===== src/rtl/vga_pattern_pkg.sv =====
// ---------------------------------------------------------------------------
// vga_pattern_pkg
//   Shared definitions for the VGA scrolling test-pattern engine:
//   - pattern mode encodings (mode_e)
//   - default 640x480@60 timing constants
//   - rgb222_t colour struct (2 bits per channel)
//   - dim_rgb(): halves each channel (used by the optional scanline effect)
// ---------------------------------------------------------------------------
package vga_pattern_pkg;

  typedef enum logic [1:0] {
    MODE_STRIPES = 2'd0,
    MODE_CHECKER = 2'd1,
    MODE_DIAG    = 2'd2,
    MODE_SOLID   = 2'd3
  } mode_e;

  localparam int DEF_H_ACTIVE = 640;
  localparam int DEF_H_FP     = 16;
  localparam int DEF_H_SYNC   = 96;
  localparam int DEF_H_BP     = 48;
  localparam int DEF_V_ACTIVE = 480;
  localparam int DEF_V_FP     = 10;
  localparam int DEF_V_SYNC   = 2;
  localparam int DEF_V_BP     = 33;

  typedef struct packed {
    logic [1:0] r;
    logic [1:0] g;
    logic [1:0] b;
  } rgb222_t;

  function automatic rgb222_t dim_rgb(input rgb222_t c);
    rgb222_t d;
    d.r = c.r >> 1;
    d.g = c.g >> 1;
    d.b = c.b >> 1;
    return d;
  endfunction

endpackage


===== src/rtl/vga_timing_gen.sv =====
// ---------------------------------------------------------------------------
// vga_timing_gen
//   Free-running raster counters and unregistered sync/active decode.
//   Ports:
//     clk, rst_n            pixel clock, synchronous active-low reset
//     hpos, vpos            current pixel position
//     hsync, vsync          sync level for the current position (SYNC_POL = active)
//     active                current position is inside the visible area
//     frame_tick            one-cycle pulse on the last pixel of the frame
// ---------------------------------------------------------------------------
module vga_timing_gen
  import vga_pattern_pkg::*;
#(
  parameter int H_ACTIVE = DEF_H_ACTIVE,
  parameter int H_FP     = DEF_H_FP,
  parameter int H_SYNC   = DEF_H_SYNC,
  parameter int H_BP     = DEF_H_BP,
  parameter int V_ACTIVE = DEF_V_ACTIVE,
  parameter int V_FP     = DEF_V_FP,
  parameter int V_SYNC   = DEF_V_SYNC,
  parameter int V_BP     = DEF_V_BP,
  parameter bit SYNC_POL = 1'b0,
  localparam int H_TOTAL = H_ACTIVE + H_FP + H_SYNC + H_BP,
  localparam int V_TOTAL = V_ACTIVE + V_FP + V_SYNC + V_BP,
  localparam int HW      = $clog2(H_TOTAL),
  localparam int VW      = $clog2(V_TOTAL)
) (
  input  logic          clk,
  input  logic          rst_n,
  output logic [HW-1:0] hpos,
  output logic [VW-1:0] vpos,
  output logic          hsync,
  output logic          vsync,
  output logic          active,
  output logic          frame_tick
);

  localparam logic [HW-1:0] H_LAST   = HW'(H_TOTAL - 1);
  localparam logic [VW-1:0] V_LAST   = VW'(V_TOTAL - 1);
  localparam logic [HW-1:0] HS_START = HW'(H_ACTIVE + H_FP);
  localparam logic [HW-1:0] HS_END   = HW'(H_ACTIVE + H_FP + H_SYNC - 1);
  localparam logic [VW-1:0] VS_START = VW'(V_ACTIVE + V_FP);
  localparam logic [VW-1:0] VS_END   = VW'(V_ACTIVE + V_FP + V_SYNC - 1);
  localparam logic [HW-1:0] H_VIS    = HW'(H_ACTIVE);
  localparam logic [VW-1:0] V_VIS    = VW'(V_ACTIVE);

  always_ff @(posedge clk) begin
    if (!rst_n) begin
      hpos <= '0;
      vpos <= '0;
    end else if (hpos == H_LAST) begin
      hpos <= '0;
      vpos <= (vpos == V_LAST) ? '0 : vpos + 1'b1;
    end else begin
      hpos <= hpos + 1'b1;
    end
  end

  assign hsync      = (hpos >= HS_START && hpos <= HS_END) ? SYNC_POL : ~SYNC_POL;
  assign vsync      = (vpos >= VS_START && vpos <= VS_END) ? SYNC_POL : ~SYNC_POL;
  assign active     = (hpos < H_VIS) && (vpos < V_VIS);
  assign frame_tick = (hpos == H_LAST) && (vpos == V_LAST);

endmodule


===== src/rtl/vga_scroll_pattern_gen.sv =====
// ---------------------------------------------------------------------------
// vga_scroll_pattern_gen
//   Scrolling VGA test-pattern engine (2 bits per colour channel).
//   Ports:
//     clk, rst_n            pixel clock, synchronous active-low reset
//     mode[1:0]             0 stripes, 1 checker, 2 diagonal, 3 solid-cycle
//     speed[2:0]            scroll step per frame in pixels
//     dir_x, dir_y          0 = offset increments, 1 = offset decrements
//     freeze                hold both offsets (frame counter keeps running)
//     hsync, vsync, de      registered sync / display enable
//     r, g, b               registered colour, zero during blanking
//     frame_cnt             frames completed since reset (wraps)
//   Build option:
//     VGA_SCANLINE_EN       when defined, odd lines show each channel halved
//   Controls are captured into shadow registers on the last pixel of each
//   frame so a frame is always drawn with one consistent setting.
// ---------------------------------------------------------------------------
module vga_scroll_pattern_gen
  import vga_pattern_pkg::*;
#(
  parameter int H_ACTIVE = DEF_H_ACTIVE,
  parameter int H_FP     = DEF_H_FP,
  parameter int H_SYNC   = DEF_H_SYNC,
  parameter int H_BP     = DEF_H_BP,
  parameter int V_ACTIVE = DEF_V_ACTIVE,
  parameter int V_FP     = DEF_V_FP,
  parameter int V_SYNC   = DEF_V_SYNC,
  parameter int V_BP     = DEF_V_BP,
  parameter bit SYNC_POL = 1'b0,
  parameter int OFFSET_W = 10,
  parameter int FRAME_W  = 8
) (
  input  logic               clk,
  input  logic               rst_n,
  input  logic [1:0]         mode,
  input  logic [2:0]         speed,
  input  logic               dir_x,
  input  logic               dir_y,
  input  logic               freeze,
  output logic               hsync,
  output logic               vsync,
  output logic [1:0]         r,
  output logic [1:0]         g,
  output logic [1:0]         b,
  output logic               de,
  output logic [FRAME_W-1:0] frame_cnt
);

  localparam int H_TOTAL = H_ACTIVE + H_FP + H_SYNC + H_BP;
  localparam int V_TOTAL = V_ACTIVE + V_FP + V_SYNC + V_BP;
  localparam int HW      = $clog2(H_TOTAL);
  localparam int VW      = $clog2(V_TOTAL);

  logic [HW-1:0] hpos;
  logic [VW-1:0] vpos;
  logic          hsync_c;
  logic          vsync_c;
  logic          active;
  logic          frame_tick;

  vga_timing_gen #(
    .H_ACTIVE (H_ACTIVE),
    .H_FP     (H_FP),
    .H_SYNC   (H_SYNC),
    .H_BP     (H_BP),
    .V_ACTIVE (V_ACTIVE),
    .V_FP     (V_FP),
    .V_SYNC   (V_SYNC),
    .V_BP     (V_BP),
    .SYNC_POL (SYNC_POL)
  ) u_timing (
    .clk        (clk),
    .rst_n      (rst_n),
    .hpos       (hpos),
    .vpos       (vpos),
    .hsync      (hsync_c),
    .vsync      (vsync_c),
    .active     (active),
    .frame_tick (frame_tick)
  );

  mode_e               sh_mode;
  logic [2:0]          sh_speed;
  logic                sh_dir_x;
  logic                sh_dir_y;
  logic                sh_freeze;
  logic [OFFSET_W-1:0] offset_x;
  logic [OFFSET_W-1:0] offset_y;
  logic [OFFSET_W-1:0] speed_ext;

  assign speed_ext = OFFSET_W'(sh_speed);

  // Offsets advance with the settings of the frame that just finished; the
  // new inputs are captured at the same tick and take effect one frame later.
  always_ff @(posedge clk) begin
    if (!rst_n) begin
      sh_mode   <= MODE_STRIPES;
      sh_speed  <= '0;
      sh_dir_x  <= 1'b0;
      sh_dir_y  <= 1'b0;
      sh_freeze <= 1'b0;
      offset_x  <= '0;
      offset_y  <= '0;
      frame_cnt <= '0;
    end else if (frame_tick) begin
      frame_cnt <= frame_cnt + 1'b1;
      if (!sh_freeze) begin
        offset_x <= sh_dir_x ? offset_x - speed_ext : offset_x + speed_ext;
        offset_y <= sh_dir_y ? offset_y - speed_ext : offset_y + speed_ext;
      end
      sh_mode   <= mode_e'(mode);
      sh_speed  <= speed;
      sh_dir_x  <= dir_x;
      sh_dir_y  <= dir_y;
      sh_freeze <= freeze;
    end
  end

  logic [OFFSET_W-1:0] mx;
  logic [OFFSET_W-1:0] my;
  logic [OFFSET_W-1:0] s;
  logic                chk;
  logic                unused_s;
  rgb222_t             pix;

  assign mx       = OFFSET_W'(hpos) + offset_x;
  assign my       = OFFSET_W'(vpos) + offset_y;
  assign s        = mx + my;
  assign chk      = mx[5] ^ my[5];
  assign unused_s = ^s;

  always_comb begin
    pix = '0;
    case (sh_mode)
      MODE_STRIPES: begin
        pix.r = {mx[5], my[2]};
        pix.g = {mx[6], my[2]};
        pix.b = {mx[7], my[5]};
      end
      MODE_CHECKER: pix = rgb222_t'({6{chk}});
      MODE_DIAG: begin
        pix.r = s[6:5];
        pix.g = s[7:6];
        pix.b = s[8:7];
      end
      MODE_SOLID:   pix = rgb222_t'(frame_cnt[7:2]);
      default:      pix = '0;
    endcase
    if (!active) begin
      pix = '0;
    end
`ifdef VGA_SCANLINE_EN
    if (vpos[0]) begin
      pix = dim_rgb(pix);
    end
`else
`endif
  end

  // One register stage for every output keeps sync, enable and colour aligned.
  always_ff @(posedge clk) begin
    if (!rst_n) begin
      hsync <= ~SYNC_POL;
      vsync <= ~SYNC_POL;
      de    <= 1'b0;
      r     <= '0;
      g     <= '0;
      b     <= '0;
    end else begin
      hsync <= hsync_c;
      vsync <= vsync_c;
      de    <= active;
      r     <= pix.r;
      g     <= pix.g;
      b     <= pix.b;
    end
  end

endmodule

===== config.mk =====
export PLATFORM = asap7
export DESIGN_NAME = vga_scroll_pattern_gen
export DESIGN_NICKNAME = d
export VERILOG_FILES = /design/src/rtl/vga_pattern_pkg.sv /design/src/rtl/vga_timing_gen.sv /design/src/rtl/vga_scroll_pattern_gen.sv
export SDC_FILE = /design/constraint.sdc
export NUM_CORES = 1
export LEC_CHECK = 0
export ABC_AREA = 1
export ABC_CLOCK_PERIOD_IN_PS = 940
export BUFFER_PORTS_ARGS = -buffer_cell BUFx2_ASAP7_75t_R
export CORE_ASPECT_RATIO = 0.5
export CORE_MARGIN = 1
export CORE_UTILIZATION = 65
export CORNER = WC
export CTS_CLUSTER_SIZE = 40
export DETAILED_ROUTE_END_ITERATION = 8
export HOLD_SLACK_MARGIN = 12.0
export PLACE_DENSITY = 0.84
export SLEW_MARGIN = 10
export SYNTH_ARGS = -nofsm -noshare
export SYNTH_HDL_FRONTEND = slang
export SYNTH_HIERARCHICAL = 1
export SYNTH_MINIMUM_KEEP_SIZE = 0
export SYNTH_SLANG_ARGS = --single-unit

===== constraint.sdc =====
# times in ps, capacitances in fF
create_clock -name clk -period 940 [get_ports clk]
set_input_delay 94 -clock clk [delete_from_list [all_inputs] [get_ports clk]]
set_output_delay 94 -clock clk [all_outputs]
set_load 2 [all_outputs]

Yosys cells after proc, flatten, opt, wreduce, memory -nomap -nowiden
Index checks and enable logic that the tools add are counted.
Operators by class
  shift-type cells: 0
  bitwise gates (word level): 3
  multiplexer cells: 6
  equality and inequality tests: 5
  multipliers: 0
  reductions and logical operators: 8
  add/subtract/negate cells: 10
  divide/modulo/power cells: 0
  order comparisons: 6
Operators with widths (number)
  $mux W10: 3
  $add A9 B9 Y9: 3
  $pmux W6 S4: 1
  $add A10 B1 Y10 const B: 2
  $add A10 B3 Y10: 2
  $eq A10 B10 Y1 const B: 2
  $sub A10 B3 Y10: 2
  $ge A10 B10 Y1 const B: 1
  $ge A10 B9 Y1 const B: 1
  $le A10 B10 Y1 const B: 1
  $le A10 B9 Y1 const B: 1
  $lt A10 B10 Y1 const B: 1
  $lt A10 B9 Y1 const B: 1
  $add A8 B1 Y8 const B: 1
  $eq A2 B2 Y1 const B: 2
  $logic_and A1 B1 Y1: 4
  $reduce_and A2 Y1: 2
  $eq A2 B1 Y1 const B: 1
  $logic_not A2 Y1: 1
  $mux W1: 2
  $not A1 Y1: 2
  $reduce_or A2 Y1: 1
  $xor A1 B1 Y1: 1
Storage, ports and cells
  register bits: 65
  memories kept: 0
  bits in writable memories: 0
  latch bits: 0
  ROM bits: 0
  logic and storage cells: 54

Depth between registers and ports, before layout
Gate-level depths: netlist (run 1).
  depth in word-level cells: 3
  gate-level depth with buffers: 16
  depth with buffers taken out: 16

Hierarchy
Netlist (run 1), hierarchy kept.
Modules (own cells, without submodules)
  vga_scroll_pattern_gen: seq. area each 12.539 sq um, area each 58.816 sq um, instances 1, cells each 511
  vga_timing_gen: seq. area each 5.832 sq um, area each 18.108 sq um, instances 1, cells each 151

Worst setup path after synthesis (run 1)
OpenSTA, ideal clock, no wires.
  path kind: reg2reg
  start: reg sh_speed[0]
  end: reg offset_y[7]
  slack: 330.1 ps
  path buffers: 0
  arrival time: 579.9 ps
  stages on the path, launching flop included: 13
  period minus slack after synthesis: 609.9 ps
  cells stage by stage: DFFHQNx1 INVx1 OR3x2 AND2x2 AO21x1 INVx1 FAx1 MAJx2 OA21x2 OA21x2 MAJx2 XOR2x2 AOI21x1
Between the ends
  longest elaborated chain between the ends: 2
  elaborated cells on any way between the ends: 3
RTL lines
  start: declaration: line vga_scroll_pattern_gen.sv:83  | logic [2:0] sh_speed;
  start signal: assignment: line vga_scroll_pattern_gen.sv:112  | sh_speed <= speed;
  $add A10 B3 Y10 or $sub A10 B3 Y10 (tied branches): line vga_scroll_pattern_gen.sv:109  | offset_y <= sh_dir_y ? offset_y - speed_ext : offset_y + speed_ext;
  $mux W10 (*): line vga_scroll_pattern_gen.sv:109
  end signal: assignment: line vga_scroll_pattern_gen.sv:109
  end: declaration: line vga_scroll_pattern_gen.sv:88  | logic [OFFSET_W-1:0] offset_y;
Mark *: on every way between the ends. The rest lies on a longest branch, timed or not.
A chain may end at the register's enable or synchronous reset.

Final worst setup path (run 1)
  start: reg u_timing.hpos[7]
  end: reg frame_cnt[6]
Between the ends
  longest elaborated chain between the ends: 2
RTL lines
  start: declaration: line vga_timing_gen.sv:30  | output logic [HW-1:0] hpos,
  start signal: assignment: line vga_timing_gen.sv:55  | hpos <= hpos + 1'b1;
  $eq A10 B10 Y1: line vga_timing_gen.sv:62  | assign frame_tick = (hpos == H_LAST) && (vpos == V_LAST);
  $logic_and A1 B1 Y1: line vga_timing_gen.sv:62
  net frame_tick: line vga_scroll_pattern_gen.sv:59  | logic frame_tick;
  end signal: assignment: line vga_scroll_pattern_gen.sv:106  | frame_cnt <= frame_cnt + 1'b1;
  end: declaration: line vga_scroll_pattern_gen.sv:46  | output logic [FRAME_W-1:0] frame_cnt
The timed path passes the listed nets, and every way through them passes these cells.

==> out/metrics.csv, run 1 <==
metric,value,unit
status,finished clean,
rr_startpoint,u_timing/hpos[7],
gp_congestion,0.580,
clk_pin_slew,34,ps
routed_wirelength,1320,um
die_y,9.69,um
start_util,66.3,%
numClockSinks,63,
r2r_cells,12,
endpoint,frame_cnt[6],
cp-startpoint,u_timing/hpos[7],
grt_max_degree,24,
ys_warn_count,33,
area_delta_synth_final,5.67,%
cp_cell_sequence,"INVx5, NOR2x2, NAND3x2, NOR2x2, AND4x1, INVx1, NOR2x1, AND3x1, AND3x1, AND3x1, NOR2x1, OA21x2",
cts_setup_buffers,0,
firstDrtPassIters,4,
setup_viol,0,
grt_pass1_wl,2170,um
path_max_fanout,11,
hold_buffers,0,
hold_path.class,primary input to flop,
clockBufferDepth,2,
port_buffers,26,
hold_viol,0,
drive_gt1_share,29.8,%
drt-vias-per-instance,7.05,
drc,0,
crit_type,flop to flop,
p_leak,1170,nW
wl_per_cell,1.77,um
slew_headroom,32.6,%
top_level_ports,27,
finalCriticalPeriod,714,ps
grt_pass1_vias,4783,
fmax,1400,MHz
timing.rr.end,frame_cnt[6],
final_common_cell,INVx1,
ctsResizeCount,0,
powerDensity,1600,nW/um2
antenna_left,0,
final_cells,744,
r2r_slack,226,ps
syn_avg_cell_area,0.116,um2
dp_hpwl,1060,um
tightest_slew,216,ps
layout_common_cells,"115 x INVx1, 69 x NOR2x1, 63 x DFFHQNx1",
num_rows,28,
cap_violations,0,
drt_iter0_markers,115,
cp_common_cell,AND3x1,
cts_tree,done,
clockRootBuffer,BUFx4,
dp_cells,728,
netlist_area,76.9,um2
peakVddDrop,0.795,mV
tns,0,ps
cts_made_buffers,9,
cp.arrival,804,ps
grt-ovfl-total,0,
skew,5.83,ps
grt_usage,9.82,%
die_x,17.4,um
core,116,um2
multi_input_area,50.9,um2
syn_inst,661,
startpoint_type,flop,
htree_num_levels,3,
min_period_over_period,75.9,%
syn_nets,677,
cpPeakStageDelay,123,ps
dieArea,168,um2
rsz0062_at_grt,false,
fill_cells,616,
slew_viol_final,0,
nets,699,
crit_slowest_cell,DFFHQNx1,
seq_area,18.4,um2
worstSkewPairLatency,93,ps
fin_util,70.1,%
setup_ws,226,ps
pre_cts_slack,237,ps
endpoint_kind,flop,
vias,5246,
critPathRequiredTime,1030,ps
n_antenna_cell,0,
power.total,130,uW
[critical path: cells and delay by family (launching register included)]
| kind | cells | cell delay [ps] |
|---|---|---|
| compound gates | 1 | 38 |
| buf+inv | 2 | 118 |
| simple gates | 9 | 428 |
| flops | 1 | 123 |
[how the worst min path moves through the flow]
stage | start | to | slack [ps] | cells past startpoint
after floorplan | u_timing/vpos[4] | u_timing/vpos[4] | 84 | 1
after CTS | speed[1] | sh_speed[1] | 34 | 2
after global routing | dir_x | sh_dir_x | 30 | 2
final | dir_y | sh_dir_y | 35 | 2
after global placement | u_timing/vpos[4] | u_timing/vpos[4] | 86 | 1
after detailed placement | u_timing/vpos[4] | u_timing/vpos[4] | 87 | 1
[metrics by stage]
step | area, um2 | hold slack [ps]
global route | 81.2 | 30.3
global placement | 78.9 | 86.0
finish | 81.2 | 35.2
CTS | 81.2 | 34.2
floorplan | 76.9 | 83.8
detailed placement | 78.9 | 87.1
[state kept, by name, indices dropped and copies added, names as in the netlist]
name / count
u_timing/hpos: 10
u_timing/vpos: 10
b: 2
hsync: 1
r: 2
offset_y: 9
sh_dir_y: 1
sh_freeze: 1
sh_dir_x: 1
sh_mode: 2
offset_x: 9
de: 1
g: 2
frame_cnt: 8
vsync: 1
sh_speed: 3
[layout make-up]
cell class	instances	area share (%)
Inverter	130	7.36
Tap cell	56	2.01
Multi-Input combinational cell	452	62.7
Sequential cell	63	22.6
Clock buffer	14	2.75
Clock inverter	2	0.179
Timing Repair Buffer	27	2.42
[metal layers]
layer  wire length, um  GRT usage [%]
M2                 532           23.9
M5                  17           1.80
M3                 625           18.8
M4                 140           3.17
M7                   0              0
M6                   0              0
[report_power, final]
part	total [mW]	internal (mW)	switching, mW	leakage (nW)
Combinational	0.00552	0.00171	0.00285	965
Clock	0.0618	0.0373	0.0245	44.8
Sequential	0.0629	0.0624	0.000291	161
Total	0.130	0.101	0.0276	1170
Power figures use the tool's default switching activity.
==> run 2: changes to the inputs <==
--- a/config.mk
+++ b/config.mk
@@ -6,16 +6,16 @@
 export NUM_CORES = 1
 export LEC_CHECK = 0
 export ABC_AREA = 1
-export ABC_CLOCK_PERIOD_IN_PS = 940
+export ABC_CLOCK_PERIOD_IN_PS = 750
 export BUFFER_PORTS_ARGS = -buffer_cell BUFx2_ASAP7_75t_R
 export CORE_ASPECT_RATIO = 0.5
 export CORE_MARGIN = 1
-export CORE_UTILIZATION = 65
+export CORE_UTILIZATION = 63
 export CORNER = WC
 export CTS_CLUSTER_SIZE = 40
 export DETAILED_ROUTE_END_ITERATION = 8
 export HOLD_SLACK_MARGIN = 12.0
-export PLACE_DENSITY = 0.84
+export PLACE_DENSITY = 0.81
 export SLEW_MARGIN = 10
 export SYNTH_ARGS = -nofsm -noshare
 export SYNTH_HDL_FRONTEND = slang
==> constraint.sdc (replaced) <==
# times in ps, capacitances in fF
create_clock -name clk -period 750 [get_ports clk]
set_input_delay 75 -clock clk [delete_from_list [all_inputs] [get_ports clk]]
set_output_delay 75 -clock clk [all_outputs]
set_load 2 [all_outputs]
==> run 2 against run 1 <==
Effect of this change:
- global-route usage barely moved
- final area down 0.34%
- cell count up 0.67%
- combinational power is 22% higher
- count of clock-buffer cells in the layout shrank 1
- non-clock buffer count grew 6
- largest cell class unchanged
- highest routed layer unchanged
==> out/metrics.csv, run 2 (synthesis gave the netlist of run 1 again) <==
metric,value,unit,change
status,finished clean,,
dieArea,173,um2,+2.7%
numClockSinks,63,,unchanged
endpoint_kind,flop,,
port_buffers,26,,unchanged
firstDrtPassIters,4,,unchanged
dp_cells,734,,+0.82%
wl_per_cell,1.77,um,about the same
final_common_cell,INVx1,,
power.total,143,uW,+9.5%
tns,0,ps,unchanged
cap_violations,0,,unchanged
peakVddDrop,0.706,mV,-11%
cts_setup_buffers,0,,unchanged
reg_top3,"u_timing/hpos (10), u_timing/vpos (10)",,
hold_viol,0,,unchanged
die_x,17.6,um,+1.4%
drt_iter0_markers,65,,-43%
setup_ws,104,ps,-122 ps
crit_type,flop to flop,,
grt_pass1_vias,4839,,+1.2%
startpoint_type,flop,,
drc,0,,unchanged
grt-ovfl-total,0,,unchanged
hold_buffers,0,,unchanged
gp_congestion,0.567,,-2.2%
cts_tree,done,,
die_y,9.81,um,+1.2%
critPathRequiredTime,818,ps,-212 ps
grt_max_degree,19,,-21%
worstSkewPairLatency,91,ps,-3 ps
cts_made_buffers,9,,unchanged
fmax,1550,MHz,+11%
slew_viol_final,0,,unchanged
drt-vias-per-instance,6.89,,-2.3%
rsz0062_at_grt,false,,
skew,6.24,ps,+0.408 ps
routed_wirelength,1320,um,+0.68%
layout_common_cells,"115 x INVx1, 69 x NOR2x1, 63 x DFFHQNx1",,
cp.arrival,714,ps,-90 ps
ctsResizeCount,0,,unchanged
nets,705,,+0.86%
final_cells,749,,+0.67%
drive_gt1_share,30.3,%,+0.51 points
start_util,65.4,%,-0.92 points
num_rows,28,,unchanged
holdWs,17.4,ps,-17.8 ps
grt_usage,9.81,%,about the same
clockRootBuffer,BUFx4,,
powerDensity,1760,nW/um2,+9.9%
p_leak,1160,nW,-0.50%
min_period_over_period,86.1,%,+10 points
grt_pass1_wl,2200,um,+1.5%
clockBufferDepth,2,,unchanged
tightest_slew,226,ps,+10.0 ps
antenna_left,0,,unchanged
hold_path.class,primary input to flop,,
area_delta_synth_final,5.31,%,
dp_hpwl,1090,um,+2.7%
pre_cts_slack,108,ps,-129 ps
path_max_fanout,7,,-4
finalCriticalPeriod,646,ps,-68.0 ps
n_antenna_cell,0,,unchanged
core,118,um2,+1.4%
slew_headroom,29.5,%,-3.1 points
clk_pin_slew,32,ps,-2 ps
vias,5162,,-1.6%
setup_viol,0,,unchanged
top_level_ports,27,,unchanged
htree_num_levels,3,,unchanged
[run 2: cell types whose count changed in the layout (fill, tap and decap cells not counted)]
cell,previous run,this run
BUFx2,27,34
BUFx24,2,0
BUFx10,1,2
BUFx4f,2,1
[run 2: path summary, 6_finish.rpt]
kind | startpoint | end | slack [ps] | cells past startpoint
hold reg to reg | u_timing/vpos[4] | u_timing/vpos[4] | 88 | 1
setup reg to reg | sh_speed[0] | offset_y[7] | 104 | 12
setup / recovery | sh_speed[0] | offset_y[7] | 104 | 12
hold / removal | speed[1] | sh_speed[1] | 17 | 2
[run 2: per-stage QoR]
| stage | instance area, um2 | utilization [%] |
|---|---|---|
| finish | 81.0 | 68.9 |
| global route | 81.0 | 68.9 |
| CTS | 81.0 | 68.9 |
| detailed placement | 79.3 | 67.4 |
| global placement | 79.3 | 67.4 |
| floorplan | 76.9 | - |
[run 2: area by class of cell]
cell class,instances,area (um2)
Clock buffer,13,1.52
Clock inverter,2,0.146
Fill cell,652,36.6
Inverter,130,5.98
Multi-Input combinational cell,452,50.9
Sequential cell,63,18.4
Tap cell,56,1.63
Timing Repair Buffer,33,2.41
[run 2: where the power goes]
part           switching (mW)  total, mW  internal [mW]
combinational         0.00362    0.00675        0.00215
clock                  0.0276     0.0569         0.0293
sequential           0.000372     0.0789         0.0783
[run 2: routing by layer]
metal	up-vias	track usage (%)	wire length, um
M7	-	0	0
M1	2123	-	-
M5	0	1.51	18
M4	22	2.92	149
M2	2769	24.1	528
M6	0	0	0
M3	248	19.1	628
[run 2: critical path: stages (launching register included)]
cell and delay [ps]:
DFFHQNx1 115, INVx1 48, OR3x2 76, AND2x2 40
AO21x1 39, INVx1 26, FAx1 46, MAJx2 55
OA21x2 40, OA21x2 37, MAJx2 40, XOR2x2 42
AOI21x1 17
